$ cat config.mk
export PLATFORM = ihp-sg13g2
export DESIGN_NAME = operand_exec_unit
export DESIGN_NICKNAME = d
export VERILOG_FILES = /design/src/rtl/operand_exec_unit.sv
export SDC_FILE = /design/constraint.sdc
export NUM_CORES = 1
export LEC_CHECK = 0
export BUFFER_PORTS_ARGS = -buffer_cell sg13g2_buf_4
export CAP_MARGIN = 40
export CORE_ASPECT_RATIO = 2
export CORE_MARGIN = 22
export CORE_UTILIZATION = 50
export DETAILED_ROUTE_END_ITERATION = 8
export PLACE_DENSITY = 0.69
export SLEW_MARGIN = 40
export SYNTH_ARGS = -nofsm -noshare
export SYNTH_HDL_FRONTEND = slang
export SYNTH_SLANG_ARGS = --single-unit
$ cat constraint.sdc
create_clock -name clk -period 2.2 [get_ports clk]
set_clock_uncertainty 0.05 [all_clocks]
set_input_delay 0.44 -clock clk [delete_from_list [all_inputs] [get_ports clk]]
set_output_delay 0.44 -clock clk [all_outputs]
set_load 0.02 [all_outputs]
$ cat src/rtl/operand_exec_unit.sv
// Execution stage of first_cpu: fetches two operands from the registered operand ROMs,
// runs a single-cycle ALU op or an 8-step shift-add multiply, and holds the registered result/flags.
module operand_exec_unit #(
   parameter int WIDTH     = 8,
   parameter int MUL_STEPS = 8
) (
   input  logic             clk,
   input  logic             reset,
   input  logic             start,
   input  logic [2:0]       opcode,
   input  logic [1:0]       src1_sel,
   input  logic [1:0]       src2_sel,
   output logic [1:0]       src1_addr,
   output logic [1:0]       src2_addr,
   input  logic [WIDTH-1:0] src1_value,
   input  logic [WIDTH-1:0] src2_value,
   output logic [WIDTH-1:0] result,
   output logic             carry,
   output logic             zero,
   output logic             busy,
   output logic             done
);

   localparam int STEP_W = (MUL_STEPS > 1) ? $clog2(MUL_STEPS) : 1;
   localparam int ACC_W  = 2 * WIDTH;
   localparam logic [STEP_W-1:0] LAST_STEP = STEP_W'(MUL_STEPS - 1);

   typedef enum logic [2:0] {
      S_IDLE,
      S_ISSUE,
      S_LOAD,
      S_MUL,
      S_DONE
   } state_e;

   typedef enum logic [2:0] {
      OP_ADD  = 3'b000,
      OP_SUB  = 3'b001,
      OP_AND  = 3'b010,
      OP_OR   = 3'b011,
      OP_XOR  = 3'b100,
      OP_SHL  = 3'b101,
      OP_MUL  = 3'b110,
      OP_PASS = 3'b111
   } opcode_e;

   state_e             state_q,     state_d;
   opcode_e            opcode_q,    opcode_d;
   logic [1:0]         src1_addr_q, src1_addr_d;
   logic [1:0]         src2_addr_q, src2_addr_d;
   logic [WIDTH-1:0]   op_a_q,      op_a_d;
   logic [WIDTH-1:0]   op_b_q,      op_b_d;
   logic [ACC_W-1:0]   acc_q,       acc_d;
   logic [STEP_W-1:0]  step_q,      step_d;
   logic [WIDTH-1:0]   result_q,    result_d;
   logic               carry_q,     carry_d;
   logic               zero_q,      zero_d;

   logic [WIDTH:0]     alu_wide;
   logic [ACC_W-1:0]   partial;
   logic [ACC_W-1:0]   acc_sum;

   // Single-cycle ALU works straight off the ROM data in LOAD; the top bit is the carry/borrow flag.
   always_comb begin
      alu_wide = '0;
      case (opcode_q)
         OP_ADD:  alu_wide = {1'b0, src1_value} + {1'b0, src2_value};
         OP_SUB:  alu_wide = {(src1_value < src2_value), src1_value - src2_value};
         OP_AND:  alu_wide = {1'b0, src1_value & src2_value};
         OP_OR:   alu_wide = {1'b0, src1_value | src2_value};
         OP_XOR:  alu_wide = {1'b0, src1_value ^ src2_value};
         OP_SHL:  alu_wide = {1'b0, src1_value} << src2_value[2:0];
         OP_PASS: alu_wide = {1'b0, src1_value};
         default: alu_wide = '0;
      endcase
   end

   // Shift-add multiply: one partial product per step, selected by the current multiplier bit.
   always_comb begin
      partial = '0;
      if (op_b_q[step_q]) begin
         partial = {{WIDTH{1'b0}}, op_a_q} << step_q;
      end
      acc_sum = acc_q + partial;
   end

   always_comb begin
      state_d     = state_q;
      opcode_d    = opcode_q;
      src1_addr_d = src1_addr_q;
      src2_addr_d = src2_addr_q;
      op_a_d      = op_a_q;
      op_b_d      = op_b_q;
      acc_d       = acc_q;
      step_d      = step_q;
      result_d    = result_q;
      carry_d     = carry_q;
      zero_d      = zero_q;

      case (state_q)
         S_IDLE: begin
            if (start) begin
               opcode_d    = opcode_e'(opcode);
               src1_addr_d = src1_sel;
               src2_addr_d = src2_sel;
               state_d     = S_ISSUE;
            end
         end
         S_ISSUE: begin
            state_d = S_LOAD;
         end
         S_LOAD: begin
            op_a_d = src1_value;
            op_b_d = src2_value;
            if (opcode_q == OP_MUL) begin
               acc_d   = '0;
               step_d  = '0;
               state_d = S_MUL;
            end else begin
               result_d = alu_wide[WIDTH-1:0];
               carry_d  = alu_wide[WIDTH];
               zero_d   = (alu_wide[WIDTH-1:0] == '0);
               state_d  = S_DONE;
            end
         end
         S_MUL: begin
            acc_d  = acc_sum;
            step_d = step_q + 1'b1;
            // The last step's partial product must already be in the written result.
            if (step_q == LAST_STEP) begin
               result_d = acc_sum[WIDTH-1:0];
               carry_d  = |acc_sum[ACC_W-1:WIDTH];
               zero_d   = (acc_sum[WIDTH-1:0] == '0);
               state_d  = S_DONE;
            end
         end
         S_DONE: begin
            state_d = S_IDLE;
         end
         default: begin
            state_d = S_IDLE;
         end
      endcase
   end

   always_ff @(posedge clk) begin
      if (reset) begin
         state_q     <= S_IDLE;
         opcode_q    <= OP_ADD;
         src1_addr_q <= '0;
         src2_addr_q <= '0;
         op_a_q      <= '0;
         op_b_q      <= '0;
         acc_q       <= '0;
         step_q      <= '0;
         result_q    <= '0;
         carry_q     <= 1'b0;
         zero_q      <= 1'b0;
      end else begin
         state_q     <= state_d;
         opcode_q    <= opcode_d;
         src1_addr_q <= src1_addr_d;
         src2_addr_q <= src2_addr_d;
         op_a_q      <= op_a_d;
         op_b_q      <= op_b_d;
         acc_q       <= acc_d;
         step_q      <= step_d;
         result_q    <= result_d;
         carry_q     <= carry_d;
         zero_q      <= zero_d;
      end
   end

   assign src1_addr = src1_addr_q;
   assign src2_addr = src2_addr_q;
   assign result    = result_q;
   assign carry     = carry_q;
   assign zero      = zero_q;
   assign busy      = (state_q == S_ISSUE) || (state_q == S_LOAD) || (state_q == S_MUL);
   assign done      = (state_q == S_DONE);

endmodule

$ cat ihp-sg13g2_excerpts/config.mk
# From ihp-sg13g2/config.mk (excerpt)
# The design's config.mk overrides what is set with ?=.
export DONT_USE_CELLS += \
sg13g2_lgcp_1 \
sg13g2_sighold \
sg13g2_slgcp_1 \
sg13g2_dfrbp_2
export IO_PLACER_V ?= Metal2
export IO_PLACER_H ?= Metal3
export MIN_ROUTING_LAYER    ?= Metal2
export MAX_ROUTING_LAYER    ?= Metal5
$ cat ihp-sg13g2_excerpts/tech.lef
# From ihp-sg13g2/lef/sg13g2_tech.lef (excerpt)
LAYER Metal2
  TYPE ROUTING ;
  DIRECTION VERTICAL ;
  PITCH 0.48 ;
  WIDTH 0.20 ;
END Metal2
LAYER Metal3
  TYPE ROUTING ;
  DIRECTION HORIZONTAL ;
  PITCH 0.42 ;
  WIDTH 0.20 ;
END Metal3
LAYER Metal4
  TYPE ROUTING ;
  DIRECTION VERTICAL ;
  PITCH 0.48 ;
  WIDTH 0.20 ;
END Metal4
LAYER Metal5
  TYPE ROUTING ;
  DIRECTION HORIZONTAL ;
  PITCH 0.42 ;
  WIDTH 0.20 ;
END Metal5
# From ihp-sg13g2/lef/sg13g2_stdcell.lef (excerpt)
SITE CoreSite
  CLASS CORE ;
  SIZE 0.48 BY 3.78 ;
END CoreSite
$ cat ihp-sg13g2_excerpts/setRC.tcl
# From ihp-sg13g2/setRC.tcl (excerpt)
# kohm/um and pF/um, for estimates until the routed wires are extracted.
set_layer_rc -layer Metal2 -resistance 2.53519E-03 -capacitance 1.69121E-04
set_layer_rc -layer Metal3 -resistance 1.54329E-03 -capacitance 1.82832E-04
set_layer_rc -layer Metal4 -resistance 6.31424E-04 -capacitance 1.66454E-04
set_layer_rc -layer Metal5 -resistance 6.84051E-04 -capacitance 8.57431E-05
set_wire_rc -signal -resistance 2.07259E-03 -capacitance 1.73072E-04
set_wire_rc -clock -resistance 2.48603E-03 -capacitance 1.44812E-04
$ cat ihp-sg13g2_excerpts/cells.lib
/* Excerpt of the cell library that the flow read, with its values unchanged. It holds, for a
   selection of cell families, the type with the most instances after synthesis of run 1. It also
   covers part of the worst setup path after synthesis of run 1. Delay tables are given for some
   arcs of that path, cut to the rows and columns near its slews and loads. Where several tables fit
   an arc's edges, the slowest sets its delay; tables that set no delay on this path are left out.
   Everything else is left out. */
/* ihp-sg13g2/lib/sg13g2_stdcell_typ_1p20V_25C.lib */
library (sg13g2_stdcell_typ_1p20V_25C) {
  delay_model : table_lookup;
  capacitive_load_unit (1,pf);
  leakage_power_unit : "1pW";
  time_unit : "1ns";
  voltage_unit : "1V";
  nom_temperature : 25;
  nom_voltage : 1.2;
  operating_conditions (sg13g2_stdcell_typ_1p20V_25C) {
    process : 1;
    temperature : 25;
    voltage : 1.2;
  }
  lu_table_template (TIMING_DELAY_7x7ds1) {
    variable_1 : input_net_transition;
    variable_2 : total_output_net_capacitance;
  }
  cell (sg13g2_a21oi_1) {
    area : 9.072;
    cell_leakage_power : 114.477;
    pin (Y) {
      direction : "output";
      function : "!((A1*A2)+B1)";
    }
    pin (A1) {
      direction : "input";
      capacitance : 0.00301392;
    }
    pin (A2) {
      direction : "input";
      capacitance : 0.00304949;
    }
    pin (B1) {
      direction : "input";
      capacitance : 0.00287829;
    }
  }
  cell (sg13g2_a22oi_1) {
    area : 10.8486;
    pin (Y) {
      direction : "output";
      function : "!((A1*A2)+(B1*B2))";
      timing () {
        related_pin : "B1";
        timing_sense : negative_unate;
        timing_type : combinational;
        when : "(A1 * !A2)";
        cell_fall (TIMING_DELAY_7x7ds1) {
          index_1 ("0.0186, 0.0966");
          index_2 ("0.001, 0.0234, 0.039");
          values ( \
            "0.0392895, 0.132523, 0.196442", \
            "0.0650739, 0.169775, 0.234439" \
          );
        }
      }
    }
    pin (A1) {
      direction : "input";
      capacitance : 0.00310361;
    }
    pin (A2) {
      direction : "input";
      capacitance : 0.00309569;
    }
    pin (B1) {
      direction : "input";
      capacitance : 0.00303787;
    }
    pin (B2) {
      direction : "input";
      capacitance : 0.00301539;
    }
  }
  cell (sg13g2_buf_4) {
    area : 14.5152;
    pin (X) {
      direction : "output";
      function : "A";
      timing () {
        related_pin : "A";
        timing_sense : positive_unate;
        timing_type : combinational;
        cell_rise (TIMING_DELAY_7x7ds1) {
          index_1 ("0.0186, 0.0966, 0.174");
          index_2 ("0.001, 0.0936");
          values ( \
            "0.0708627, 0.146472", \
            "0.112562, 0.189354", \
            "0.142069, 0.221334" \
          );
        }
      }
    }
    pin (A) {
      direction : "input";
      capacitance : 0.00370215;
    }
  }
  cell (sg13g2_nand2_1) {
    area : 7.2576;
    cell_leakage_power : 81.2456;
    pin (Y) {
      direction : "output";
      function : "!(A*B)";
    }
    pin (A) {
      direction : "input";
      capacitance : 0.00288593;
    }
    pin (B) {
      direction : "input";
      capacitance : 0.00297812;
    }
  }
  cell (sg13g2_nor2_1) {
    area : 7.2576;
    cell_leakage_power : 82.9235;
    pin (Y) {
      direction : "output";
      function : "!(A+B)";
    }
    pin (A) {
      direction : "input";
      capacitance : 0.00304068;
    }
    pin (B) {
      direction : "input";
      capacitance : 0.00291906;
    }
  }
  cell (sg13g2_nor2b_2) {
    area : 12.7008;
    pin (Y) {
      direction : "output";
      function : "!(A+!B_N)";
      timing () {
        related_pin : "B_N";
        timing_sense : positive_unate;
        timing_type : combinational;
        cell_rise (TIMING_DELAY_7x7ds1) {
          index_1 ("0.0186, 0.0966");
          index_2 ("0.001, 0.0468");
          values ( \
            "0.0785573, 0.213982", \
            "0.116584, 0.252127" \
          );
        }
      }
    }
    pin (A) {
      direction : "input";
      capacitance : 0.00567165;
    }
    pin (B_N) {
      direction : "input";
      capacitance : 0.00268047;
    }
  }
  cell (sg13g2_o21ai_1) {
    area : 9.072;
    pin (Y) {
      direction : "output";
      function : "!((A1+A2)*B1)";
      timing () {
        related_pin : "A1";
        timing_sense : negative_unate;
        timing_type : combinational;
        cell_rise (TIMING_DELAY_7x7ds1) {
          index_1 ("0.0186, 0.0966");
          index_2 ("0.001, 0.0234");
          values ( \
            "0.0668415, 0.223627", \
            "0.0953483, 0.256032" \
          );
        }
      }
    }
    pin (A1) {
      direction : "input";
      capacitance : 0.00337155;
    }
    pin (A2) {
      direction : "input";
      capacitance : 0.0033406;
    }
    pin (B1) {
      direction : "input";
      capacitance : 0.00320963;
    }
  }
}
### Cells and area after synthesis of run 1, for the excerpt's cell types

Cells by type
* nand2_1: number 103, area 747.5 µm²
* nor2_1: number 81, area 587.9 µm²
* a21oi_1: number 73, area 662.3 µm²
* o21ai_1: number 58, area 526.2 µm²
* a22oi_1: number 23, area 249.5 µm²
* buf_4: number 3, area 43.5 µm²
* nor2b_2: number 3, area 38.1 µm²
* other types (30): number 374, area 6252.4 µm²
* total: number 718, area 9107.4 µm²

### Slew, load and delay along the worst setup path after synthesis of run 1

No wires, ideal clock.

* kind: register to register
* clock arrival at the launching flip-flop: 0.0000 ns

Arcs
* dfrbpq_1: timing arc CLK->Q, transitions rise->rise, input slew 0.0000 ns, fanout 2, output load 0.0185 pF, cell delay 0.1983 ns, arrival at the output 0.1983 ns
* buf_8: timing arc A->X, transitions rise->rise, input slew 0.0845 ns, fanout 10, output load 0.0477 pF, cell delay 0.1063 ns, arrival at the output 0.3047 ns
* nor2b_2: timing arc B_N->Y, transitions rise->rise, input slew 0.0396 ns, fanout 3, output load 0.0092 pF, cell delay 0.1130 ns, arrival at the output 0.4177 ns
* a22oi_1: timing arc B1->Y, transitions rise->fall, input slew 0.0596 ns, fanout 1, output load 0.0036 pF, cell delay 0.0641 ns, arrival at the output 0.4818 ns
* buf_4: timing arc A->X, transitions fall->fall, input slew 0.0596 ns, fanout 9, output load 0.0250 pF, cell delay 0.0989 ns, arrival at the output 0.5807 ns
* nor2_1: timing arc A->Y, transitions fall->rise, input slew 0.0350 ns, fanout 3, output load 0.0090 pF, cell delay 0.0942 ns, arrival at the output 0.6749 ns
* nor3_1: timing arc C->Y, transitions rise->fall, input slew 0.0935 ns, fanout 2, output load 0.0056 pF, cell delay 0.0611 ns, arrival at the output 0.7360 ns
* or4_1: timing arc A->X, transitions fall->fall, input slew 0.0405 ns, fanout 3, output load 0.0122 pF, cell delay 0.2370 ns, arrival at the output 0.9729 ns
* o21ai_1: timing arc A1->Y, transitions fall->rise, input slew 0.0713 ns, fanout 1, output load 0.0039 pF, cell delay 0.1064 ns, arrival at the output 1.0794 ns
* buf_4: timing arc A->X, transitions rise->rise, input slew 0.0802 ns, fanout 7, output load 0.0238 pF, cell delay 0.1226 ns, arrival at the output 1.2020 ns
* nor3_1: timing arc B->Y, transitions rise->fall, input slew 0.0430 ns, fanout 1, output load 0.0058 pF, cell delay 0.0480 ns, arrival at the output 1.2501 ns
* nor3_2: timing arc A->Y, transitions fall->rise, input slew 0.0372 ns, fanout 5, output load 0.0174 pF, cell delay 0.1492 ns, arrival at the output 1.3992 ns
* a21o_1: timing arc A2->X, transitions rise->rise, input slew 0.1472 ns, fanout 1, output load 0.0033 pF, cell delay 0.1411 ns, arrival at the output 1.5404 ns
* o21ai_1: timing arc B1->Y, transitions rise->fall, input slew 0.0323 ns, fanout 4, output load 0.0107 pF, cell delay 0.0767 ns, arrival at the output 1.6170 ns
* or2_1: timing arc B->X, transitions fall->fall, input slew 0.0837 ns, fanout 1, output load 0.0030 pF, cell delay 0.1184 ns, arrival at the output 1.7354 ns
* a221oi_1: timing arc B2->Y, transitions fall->rise, input slew 0.0291 ns, fanout 1, output load 0.0035 pF, cell delay 0.1332 ns, arrival at the output 1.8686 ns
* o21ai_1: timing arc A1->Y, transitions rise->fall, input slew 0.1135 ns, fanout 1, output load 0.0014 pF, cell delay 0.0789 ns, arrival at the output 1.9476 ns

* arrival time: 1.9476 ns
* required time: 2.0252 ns
* setup slack: 0.0777 ns

==> impl_metrics.ini, run 1 <==
[timing]
worstMarginPinSlew_ns = 0.674
setup_viol = 12
drv_slew = 0
hold_ws_ns = 0.256
fin_crit_sh_pct = 112
slew_headroom_pct = 73.1
final_hold_viol_count = 0
drv_fanout = 0
period_minus_slack_ns = 2.45
rsz0062_at_grt = true
final.setup.worst_slack_ns = -0.254
max_freq_mhz = 407

[cts]
root_buffer = buf_8
clk_pin_slew_ns = 0.03
clockBufferDepth = 2
clkSinkCount = 55
h-tree-depth = 3
clock_latency_ns = 0.18
cts_tree = done
cts_buffers = 9

[setup_path]
crit_fanout = 6
worstSetupStartpointType = register
worstSetupEndpointType = register
cp.required_ns = 2.20
critPathKind = register to register
arrival_ns = 2.46

[die]
tapCellCount = 0
core_area_mm2 = 0.0180
ios = 42
num_rows = 50
die_y_um = 235
initial_utilization_pct = 50.7
dieArea_mm2 = 0.0327
die_x_um = 139

[finish]
syn2layout_area_growth_pct = 25.3
multiInputGateArea_mm2 = 0.00580
regArea_mm2 = 0.00270
antenna_cells = 0
nets = 990
fillCellCount = 1010
drive_gt1_share_pct = 11.1

[route]
drc_errors = 0
dr_wl_metal3_um = 7130
wl_metal2_um = 13300
vias = 6065
final_antenna_net_count = 0
dr.pass1.iters = 5
wl_metal4_um = 4070
wl_per_cell_um = 25.4
routed_via_density = 6.30
wirelength_um = 24500
top_layer_used = Metal5
drt_iter0_drc = 486

[power]
p_int_mw = 1.86
pwr_density_cell_mw_per_mm2 = 208
swShare_pct = 21.5
peakVddDrop_mv = 1.94
p_clk_share_pct = 23.4
seq_power_share_pct = 59.2
p_switching_uw = 509
combPwrFrac_pct = 17.5
p_leak_nw = 457

[flow_run]
maxCapViolations = 0

[global_route]
antenna_found_initial = 0
track_usage_pct = 10.2
grt_max_degree = 9
gr-total-overflow = 0
grt_pass1_wl_um = 37000
grt_pass1_vias = 5378

[worst_hold_path]
hp-class = register to register

[placement]
port_buffers = 41
preCtsSetupSlack_ns = -0.324
place_hpwl_um = 20100
gp_congestion = 0.533

[run_status]
status = complete, but fails checks
violations = setup timing

[synthesis]
synth_cell_type_count = 37
seq_area_frac_synth_pct = 29.6
synthesis.area_mm2 = 0.00911
synth_area_per_cell_um2 = 12.7
synth_warnings = 1
synth_seq_cells = 55
syn_inst = 718
synth_ff_type = dfrbpq_1
## stage by stage
step,power [mW],setup TNS [ns],std cells,util [%],area (um2)
4_1_cts,2.38,-0.504,936,62.0,11100
3_5_place_dp,1.82,-1.75,916,60.1,10800
6_report,2.37,-2.04,963,63.5,11400
5_1_grt,2.46,-4.10,963,63.5,11400
2_1_floorplan,1.67,0,772,-,9500
3_3_place_gp,1.82,-0.801,916,60.1,10800
## area by class of cell
| class | instances | share of cell area [%] |
|---|---|---|
| Clock buffer | 9 | 1.86 |
| Clock inverter | 1 | 0.0477 |
| Inverter | 29 | 1.38 |
| Multi-Input combinational cell | 574 | 50.8 |
| Sequential cell | 55 | 23.6 |
| Tie cell | 55 | 3.50 |
| Timing Repair Buffer | 240 | 18.8 |
## cells in the mapped netlist (2+ instances only)
| cell type | n | share of area [%] |
|---|---|---|
| mux2_1 | 24 | 4.8 |
| nand2_1 | 103 | 8.2 |
| xor2_1 | 12 | 1.9 |
| nand3b_1 | 6 | 0.84 |
| nor2b_2 | 3 | 0.42 |
| a21oi_1 | 73 | 7.3 |
| a22oi_1 | 23 | 2.7 |
| a221oi_1 | 19 | 3.0 |
| xnor2_1 | 20 | 3.2 |
| nor2_1 | 81 | 6.5 |
| or2_1 | 5 | 0.50 |
| nand2b_1 | 12 | 1.2 |
| mux4_1 | 4 | 1.7 |
| buf_4 | 3 | 0.48 |
| o21ai_1 | 58 | 5.8 |
| nor3_2 | 5 | 0.90 |
| buf_1 | 49 | 3.9 |
| and2_1 | 20 | 2.0 |
| or3_1 | 4 | 0.56 |
| inv_1 | 29 | 1.7 |
| nor3_1 | 33 | 3.3 |
| nand3_1 | 22 | 2.2 |
| nor4_1 | 3 | 0.36 |
| and3_1 | 5 | 0.70 |
| nand4_1 | 10 | 1.2 |
| buf_8 | 5 | 1.3 |
| a21o_1 | 8 | 1.1 |
| buf_2 | 2 | 0.20 |
| nor2b_1 | 15 | 1.5 |
| dfrbpq_1 | 55 | 30 |
## metal layers
metal,vias up,global-route usage (%)
Metal1,2976,-
Metal2,2680,31.0
Metal3,407,9.97
Metal4,2,2.98
Metal5,-,0
## cell families (layout without fill, tap and decap cells)
family | Yosys count | in the layout | share of synthesized area [%]
flip-flops | 55 | 55 | 29.6
other | 1 | 55 | 0.0797
AO/OA/AOI/OAI | 182 | 182 | 20.1
AND/OR/NAND/NOR | 332 | 332 | 31.1
multiplexers | 28 | 28 | 6.45
XOR/XNOR | 32 | 32 | 5.10
buffers and inverters | 88 | 279 | 7.61
## worst max-delay path: stages, from the launching register on
cell      delay (ns)
dfrbpq_2        0.21
buf_8           0.09
nor2b_2         0.14
a221oi_1        0.13
nor3_2          0.17
a221oi_1        0.13
buf_1           0.11
nor4_2          0.10
a21o_2          0.17
buf_1           0.10
nor3_2          0.05
nor3_2          0.15
buf_1           0.11
xor2_1          0.12
nand3_1         0.10
a221oi_1        0.30
o21ai_1         0.10
## power by group through the flow
stage	clock network [mW]	registers, mW	logic (mW)
detailed placement	0	1.42	0.406
global route	0.603	1.41	0.453
floorplan	0	1.42	0.250
CTS	0.568	1.40	0.408
global placement	0	1.42	0.398
finish	0.555	1.40	0.414
## cells in the final DEF (no fill, tap or decap), types with 5 or more instances in the layout
| cell | instances |
|---|---|
| nand2_2 | 5 |
| nand3b_1 | 6 |
| buf_8 | 12 |
| nand4_1 | 10 |
| buf_1 | 173 |
| inv_1 | 30 |
| nor2b_2 | 5 |
| buf_4 | 43 |
| mux2_1 | 24 |
| xor2_1 | 12 |
| nor2_1 | 79 |
| and3_1 | 5 |
| dfrbpq_1 | 53 |
| o21ai_1 | 58 |
| nor3_1 | 29 |
| a22oi_1 | 23 |
| tiehi | 55 |
| nand2_1 | 99 |
| nand2b_1 | 12 |
| xnor2_1 | 20 |
| nor3_2 | 9 |
| nor2b_1 | 13 |
| buf_2 | 21 |
| a221oi_1 | 19 |
| or2_1 | 5 |
| and2_1 | 20 |
| a21oi_1 | 70 |
| a21o_1 | 7 |
| nand3_1 | 22 |
## worst paths after layout
path              from         to  slack, ns  depth (start not counted)
max reg2reg  step_q[0]      carry      -0.25                         16
min          op_b_q[1]  op_b_q[1]       0.26                          2
max          step_q[0]      carry      -0.25                         16
min reg2reg  op_b_q[1]  op_b_q[1]       0.26                          2
## flip-flops by register name, indices dropped and copies added, names as in the netlist, 3 cells and up
name / count
op_a_q: 8
state_q: 3
op_b_q: 8
acc_q: 16
opcode_q: 3
step_q: 3
result: 8
## timing repair
action | CTS | global route
setup endpoints to repair | 9 | 14
hold buffers | 0 | 0
setup buffers | 11 | 28
cloned | 0 | 0
gates resized for setup | 14 | 18
pin swaps | 23 | 27
(Power assumes the default switching activity.)
==> run 2: changes to the inputs <==
SKIP_LAST_GASP = 1   (was unset)
==> run 2 against run 1 <==
  * Count of clock-buffer cells in the layout unchanged
  * Highest routed layer unchanged
  * The run still ends with setup timing unresolved
  * Non-clock buffer count stayed put
  * Largest cell class unchanged
  * Combinational power is essentially flat
  * Via count is 0.33% higher
==> impl_metrics.ini, run 2 (synthesis gave the netlist of run 1 again) <==
[finish]
drive_gt1_share_pct = 10.6
multiInputGateArea_mm2 = 0.00580
regMostFlops = acc_q
fillCellCount = 1012
syn2layout_area_growth_pct = 25.2
fin_cells = 963
antenna_cells = 0
finalInstanceArea_mm2 = 0.0114
nets = 990
layout_common_cells = 177 x buf_1, 99 x nand2_1, 80 x nor2_1, 70 x a21oi_1, 58 x o21ai_1
largest_reg_flops = 16
final_common_cell = buf_1
regArea_mm2 = 0.00270

[setup_path]
critPathKind = register to register
r2r-end = carry
cp_cell_sequence = buf_8, nor2b_2, a221oi_1, nor3_2, a221oi_1, or4_1, o21ai_1, buf_2, nor3_2, nor3_2, a21oi_1, o21ai_1, nand2_1, a221oi_1, o21ai_1
worstSetupStartpointType = register
arrival_ns = 2.44
cp.required_ns = 2.20
r2r_start = step_q[0]
r2r_cells = 15
worstSetupEndpointType = register
cpPeakStageDelay_ns = 0.26
cp_top_family = compound AO/OA/AOI/OAI gates
crit_buf_inv = 2
r2r_slack_ns = -0.24
crit_fanout = 6
crit_slowest_cell = a221oi_1

[power]
p_clk_share_pct = 23.3
peakVddDrop_mv = 1.94
swShare_pct = 21.4
pwr_density_cell_mw_per_mm2 = 208
combPwrFrac_pct = 17.5
p_int_mw = 1.86
seq_power_share_pct = 59.2
p_leak_nw = 457
p_switching_uw = 508

[timing]
slew_headroom_pct = 73.8
final_hold_viol_count = 0
max_freq_mhz = 410
fin_crit_sh_pct = 111
rsz0062_at_grt = true
drv_slew = 0
setup_viol = 12
final.setup.worst_slack_ns = -0.237
drv_fanout = 0
period_minus_slack_ns = 2.44
worstMarginPinSlew_ns = 0.656

[cts]
clock_latency_ns = 0.18
clkSinkCount = 55
holdBufCountCts = 0
root_buffer = buf_8
clockBufferDepth = 2
cts_buffers = 9
clk_pin_slew_ns = 0.03
cts_tree = done
h-tree-depth = 3

[placement]
place_area_mm2 = 0.0108
gp_congestion = 0.533
port_buffers = 41
placed_cells = 916
preCtsSetupSlack_ns = -0.324
place_hpwl_um = 20100

[die]
dieArea_mm2 = 0.0327
die_y_um = 235
tapCellCount = 0
ios = 42
num_rows = 50
core_area_mm2 = 0.0180
initial_utilization_pct = 50.7
die_x_um = 139

[route]
drc_errors = 0
drt_iter0_drc = 447
wl_per_cell_um = 25.4
final_antenna_net_count = 0
vias = 6085
routed_via_density = 6.32
dr.pass1.iters = 5
wirelength_um = 24400

[run_status]
status = complete, but fails checks
violations = setup timing

[worst_hold_path]
hp-class = register to register
holdPathEnd = op_b_q[1]
hold_start = op_b_q[1]
whs_path_depth = 2

[flow_run]
maxCapViolations = 0

[global_route]
track_usage_pct = 10.2
gr-total-overflow = 0
antenna_found_initial = 0
grt_max_degree = 9
grt_pass1_vias = 5378
grt_pass1_wl_um = 37000
run 2: cell count changes in the layout (fill, tap and decap cells not counted):
cell    change
nor2_2      -1
buf_1       +4
buf_2       -4
nor2_1      +1
run 2: worst register-to-register path: cells and delay by family (launching register included):
family                 cells  stage delay, ns
and+or+nand+nor            6            0.82
AOI/OAI and AO/OA          7            1.02
buffers and inverters      2            0.22
DFF                        1            0.21
run 2: power groups by stage:
| stage | logic, mW | registers [mW] | clock network [mW] |
|---|---|---|---|
| global placement | 0.398 | 1.42 | 0 |
| global route | 0.453 | 1.41 | 0.602 |
| detailed placement | 0.406 | 1.42 | 0 |
| CTS | 0.408 | 1.40 | 0.568 |
| floorplan | 0.250 | 1.42 | 0 |
| finish | 0.414 | 1.40 | 0.553 |
run 2: routing by layer:
metal   vias up  routed length (um)  track usage (%)
Metal2     2672               13100             31.0
Metal5        -                   3                0
Metal4        4                4170             2.98
Metal1     2972                   -                -
Metal3      437                7120             9.97
run 2: worst max path at each step:
stage	start	to	slack, ns	depth (start not counted)
after floorplan	step_q[0]	carry	0.08	16
after global placement	step_q[1]	carry	-0.22	15
after detailed placement	step_q[1]	carry	-0.32	14
after CTS	step_q[1]	carry	-0.14	15
after global routing	step_q[0]	acc_q[9]	-0.41	19
final	step_q[0]	carry	-0.24	15
run 2: layout make-up:
cell class / count / area share [%]
Multi-Input combinational cell: 574 / 50.8
Sequential cell: 55 / 23.7
Timing Repair Buffer: 240 / 18.7
Tie cell: 55 / 3.50
Clock buffer: 9 / 1.86
Inverter: 29 / 1.38
Clock inverter: 1 / 0.0477
run 2: per-stage QoR:
| step | TNS [ns] | total power [mW] | hold WS [ns] | utilization [%] |
|---|---|---|---|---|
| final | -1.98 | 2.37 | 0.256 | 63.5 |
| after global routing | -4.17 | 2.46 | 0.271 | 63.5 |
| after CTS | -0.509 | 2.38 | 0.256 | 62.0 |
| after detailed placement | -1.75 | 1.82 | 0.247 | 60.1 |
| after global placement | -0.801 | 1.82 | 0.239 | 60.1 |
| after floorplan | 0 | 1.67 | 0.227 | - |
run 2: repair_timing:
action                     CTS  global route
setup endpoints to repair    9            14
setup buffers               11            28
gates resized for setup     14            13
pin swaps                   22            25
gates cloned                 0             0
==> run 3: changes to the inputs <==
SKIP_CTS_REPAIR_TIMING = 1   (was unset)
==> run 3 against run 2 <==
  * The run still ends with setup timing unresolved
  * Combinational power about the same
  * First-iteration DRC count stayed put
  * Global-route usage decreased by 0.10 points
  * Worst setup slack worse by 0.049 ns
  * Utilization about the same
  * Critical endpoint unchanged
  * Highest routed layer unchanged
==> impl_metrics.ini, run 3 (synthesis gave the netlist of run 1 again) <==
[route]
dr.pass1.iters = 5
wirelength_um = 24400
vias = 6101
routed_via_density = 6.38
wl_per_cell_um = 25.5
final_antenna_net_count = 0
drc_errors = 0
drt_iter0_drc = 447

[finish]
antenna_cells = 0
final_common_cell = buf_1
layout_common_cells = 171 x buf_1, 98 x nand2_1, 79 x nor2_1, 70 x a21oi_1, 58 x o21ai_1
largest_reg_flops = 16
syn2layout_area_growth_pct = 25.3
regMostFlops = acc_q
drive_gt1_share_pct = 11.2
fin_cells = 957
nets = 984

[timing]
setup_viol = 14
period_minus_slack_ns = 2.49
max_freq_mhz = 402
drv_slew = 0
fin_crit_sh_pct = 113
final_hold_viol_count = 0
rsz0062_at_grt = true
slew_headroom_pct = 72.7
worstMarginPinSlew_ns = 0.685
fin_tns_setup_ns = -1.71
drv_fanout = 0
final.setup.worst_slack_ns = -0.286

[die]
die_y_um = 235
num_rows = 50
die_x_um = 139
tapCellCount = 0
dieArea_mm2 = 0.0327
initial_utilization_pct = 50.7
core_area_mm2 = 0.0180
ios = 42

[cts]
cts_tree = done
cts_buffers = 9
clkSinkCount = 55
h-tree-depth = 3
clockBufferDepth = 2
clk_pin_slew_ns = 0.03
root_buffer = buf_8
clock_latency_ns = 0.18

[setup_path]
cp.required_ns = 2.20
r2r_start = step_q[0]
crit_fanout = 7
worstSetupStartpointType = register
r2r_slack_ns = -0.29
r2r_cells = 16
r2r-end = carry
worstSetupEndpointType = register
arrival_ns = 2.49
critPathKind = register to register

[global_route]
grt_pass1_vias = 5312
grt_pass1_wl_um = 36600
track_usage_pct = 10.1
grt_max_degree = 9
antenna_found_initial = 0
gr-total-overflow = 0

[run_status]
violations = setup timing
status = complete, but fails checks

[power]
p_total_mw = 2.38
seq_power_share_pct = 59.2
combPwrFrac_pct = 17.5
swShare_pct = 21.5
p_switching_uw = 510
p_leak_nw = 458
pwr_density_cell_mw_per_mm2 = 208
p_int_mw = 1.87
p_clk_share_pct = 23.4
peakVddDrop_mv = 1.95

[placement]
port_buffers = 41
place_hpwl_um = 20100
placed_cells = 916
gp_congestion = 0.533

[worst_hold_path]
hp-class = register to register
holdPathEnd = op_b_q[1]
hold_start = op_b_q[1]
whs_path_depth = 2

[flow_run]
maxCapViolations = 0
==> run 3: worst max path at each step <==
stage | slack [ns] | start | to | cells after the start
4_1_cts | -0.35 | step_q[1] | carry | 14
3_3_place_gp | -0.22 | step_q[1] | carry | 15
5_1_grt | -0.41 | step_q[0] | carry | 16
3_5_place_dp | -0.32 | step_q[1] | carry | 14
2_1_floorplan | 0.08 | step_q[0] | carry | 16
6_report | -0.29 | step_q[0] | carry | 16
==> run 3: stage by stage <==
stage,hold slack (ns),cell area (um2),util (%),setup WS (ns)
2_1_floorplan,0.227,9500,-,0.0777
3_3_place_gp,0.239,10800,60.1,-0.216
3_5_place_dp,0.247,10800,60.1,-0.324
4_1_cts,0.256,11000,61.3,-0.345
5_1_grt,0.271,11400,63.5,-0.410
6_report,0.255,11400,63.5,-0.286
==> run 3: area by class of cell <==
| cell class | instances | area (um2) |
|---|---|---|
| flip-flops and latches | 55 | 2700 |
| multi-input cells | 574 | 5830 |
| repair buffers | 234 | 2100 |
| tie cells | 55 | 399 |
| clock buffers | 9 | 212 |
| clock inverters | 1 | 5.44 |
| inverters | 29 | 158 |
| fillers | 1009 | 6550 |
==> run 3: worst max-delay path, stage by stage (launching register included) <==
cell and delay [ns]:
dfrbpq_2 0.22, buf_8 0.10, or2_1 0.09, a22oi_1 0.09, o21ai_1 0.16, buf_1 0.13, a21oi_2 0.07, or4_1 0.23
o21ai_1 0.15, buf_2 0.15, nor3_2 0.05, nor4_2 0.18, nand2_2 0.09, xnor2_1 0.11, nand3_1 0.10, a221oi_1 0.29
o21ai_1 0.10
==> run 3: per-layer routing <==
layer | track usage, % | share of wire [%] | routed length (um) | vias up
Metal5 | 0 | 0.0041 | 1 | -
Metal4 | 2.80 | 17 | 4220 | 2
Metal3 | 9.91 | 29 | 7160 | 442
Metal2 | 30.8 | 53 | 13000 | 2691
Metal1 | - | - | - | 2966
==> run 3: power by group through the flow <==
stage	clock [mW]	combinational [mW]	sequential (mW)
after floorplan	0	0.250	1.42
after global placement	0	0.398	1.42
after detailed placement	0	0.406	1.42
after CTS	0.568	0.408	1.40
after global routing	0.603	0.455	1.41
final	0.555	0.415	1.40
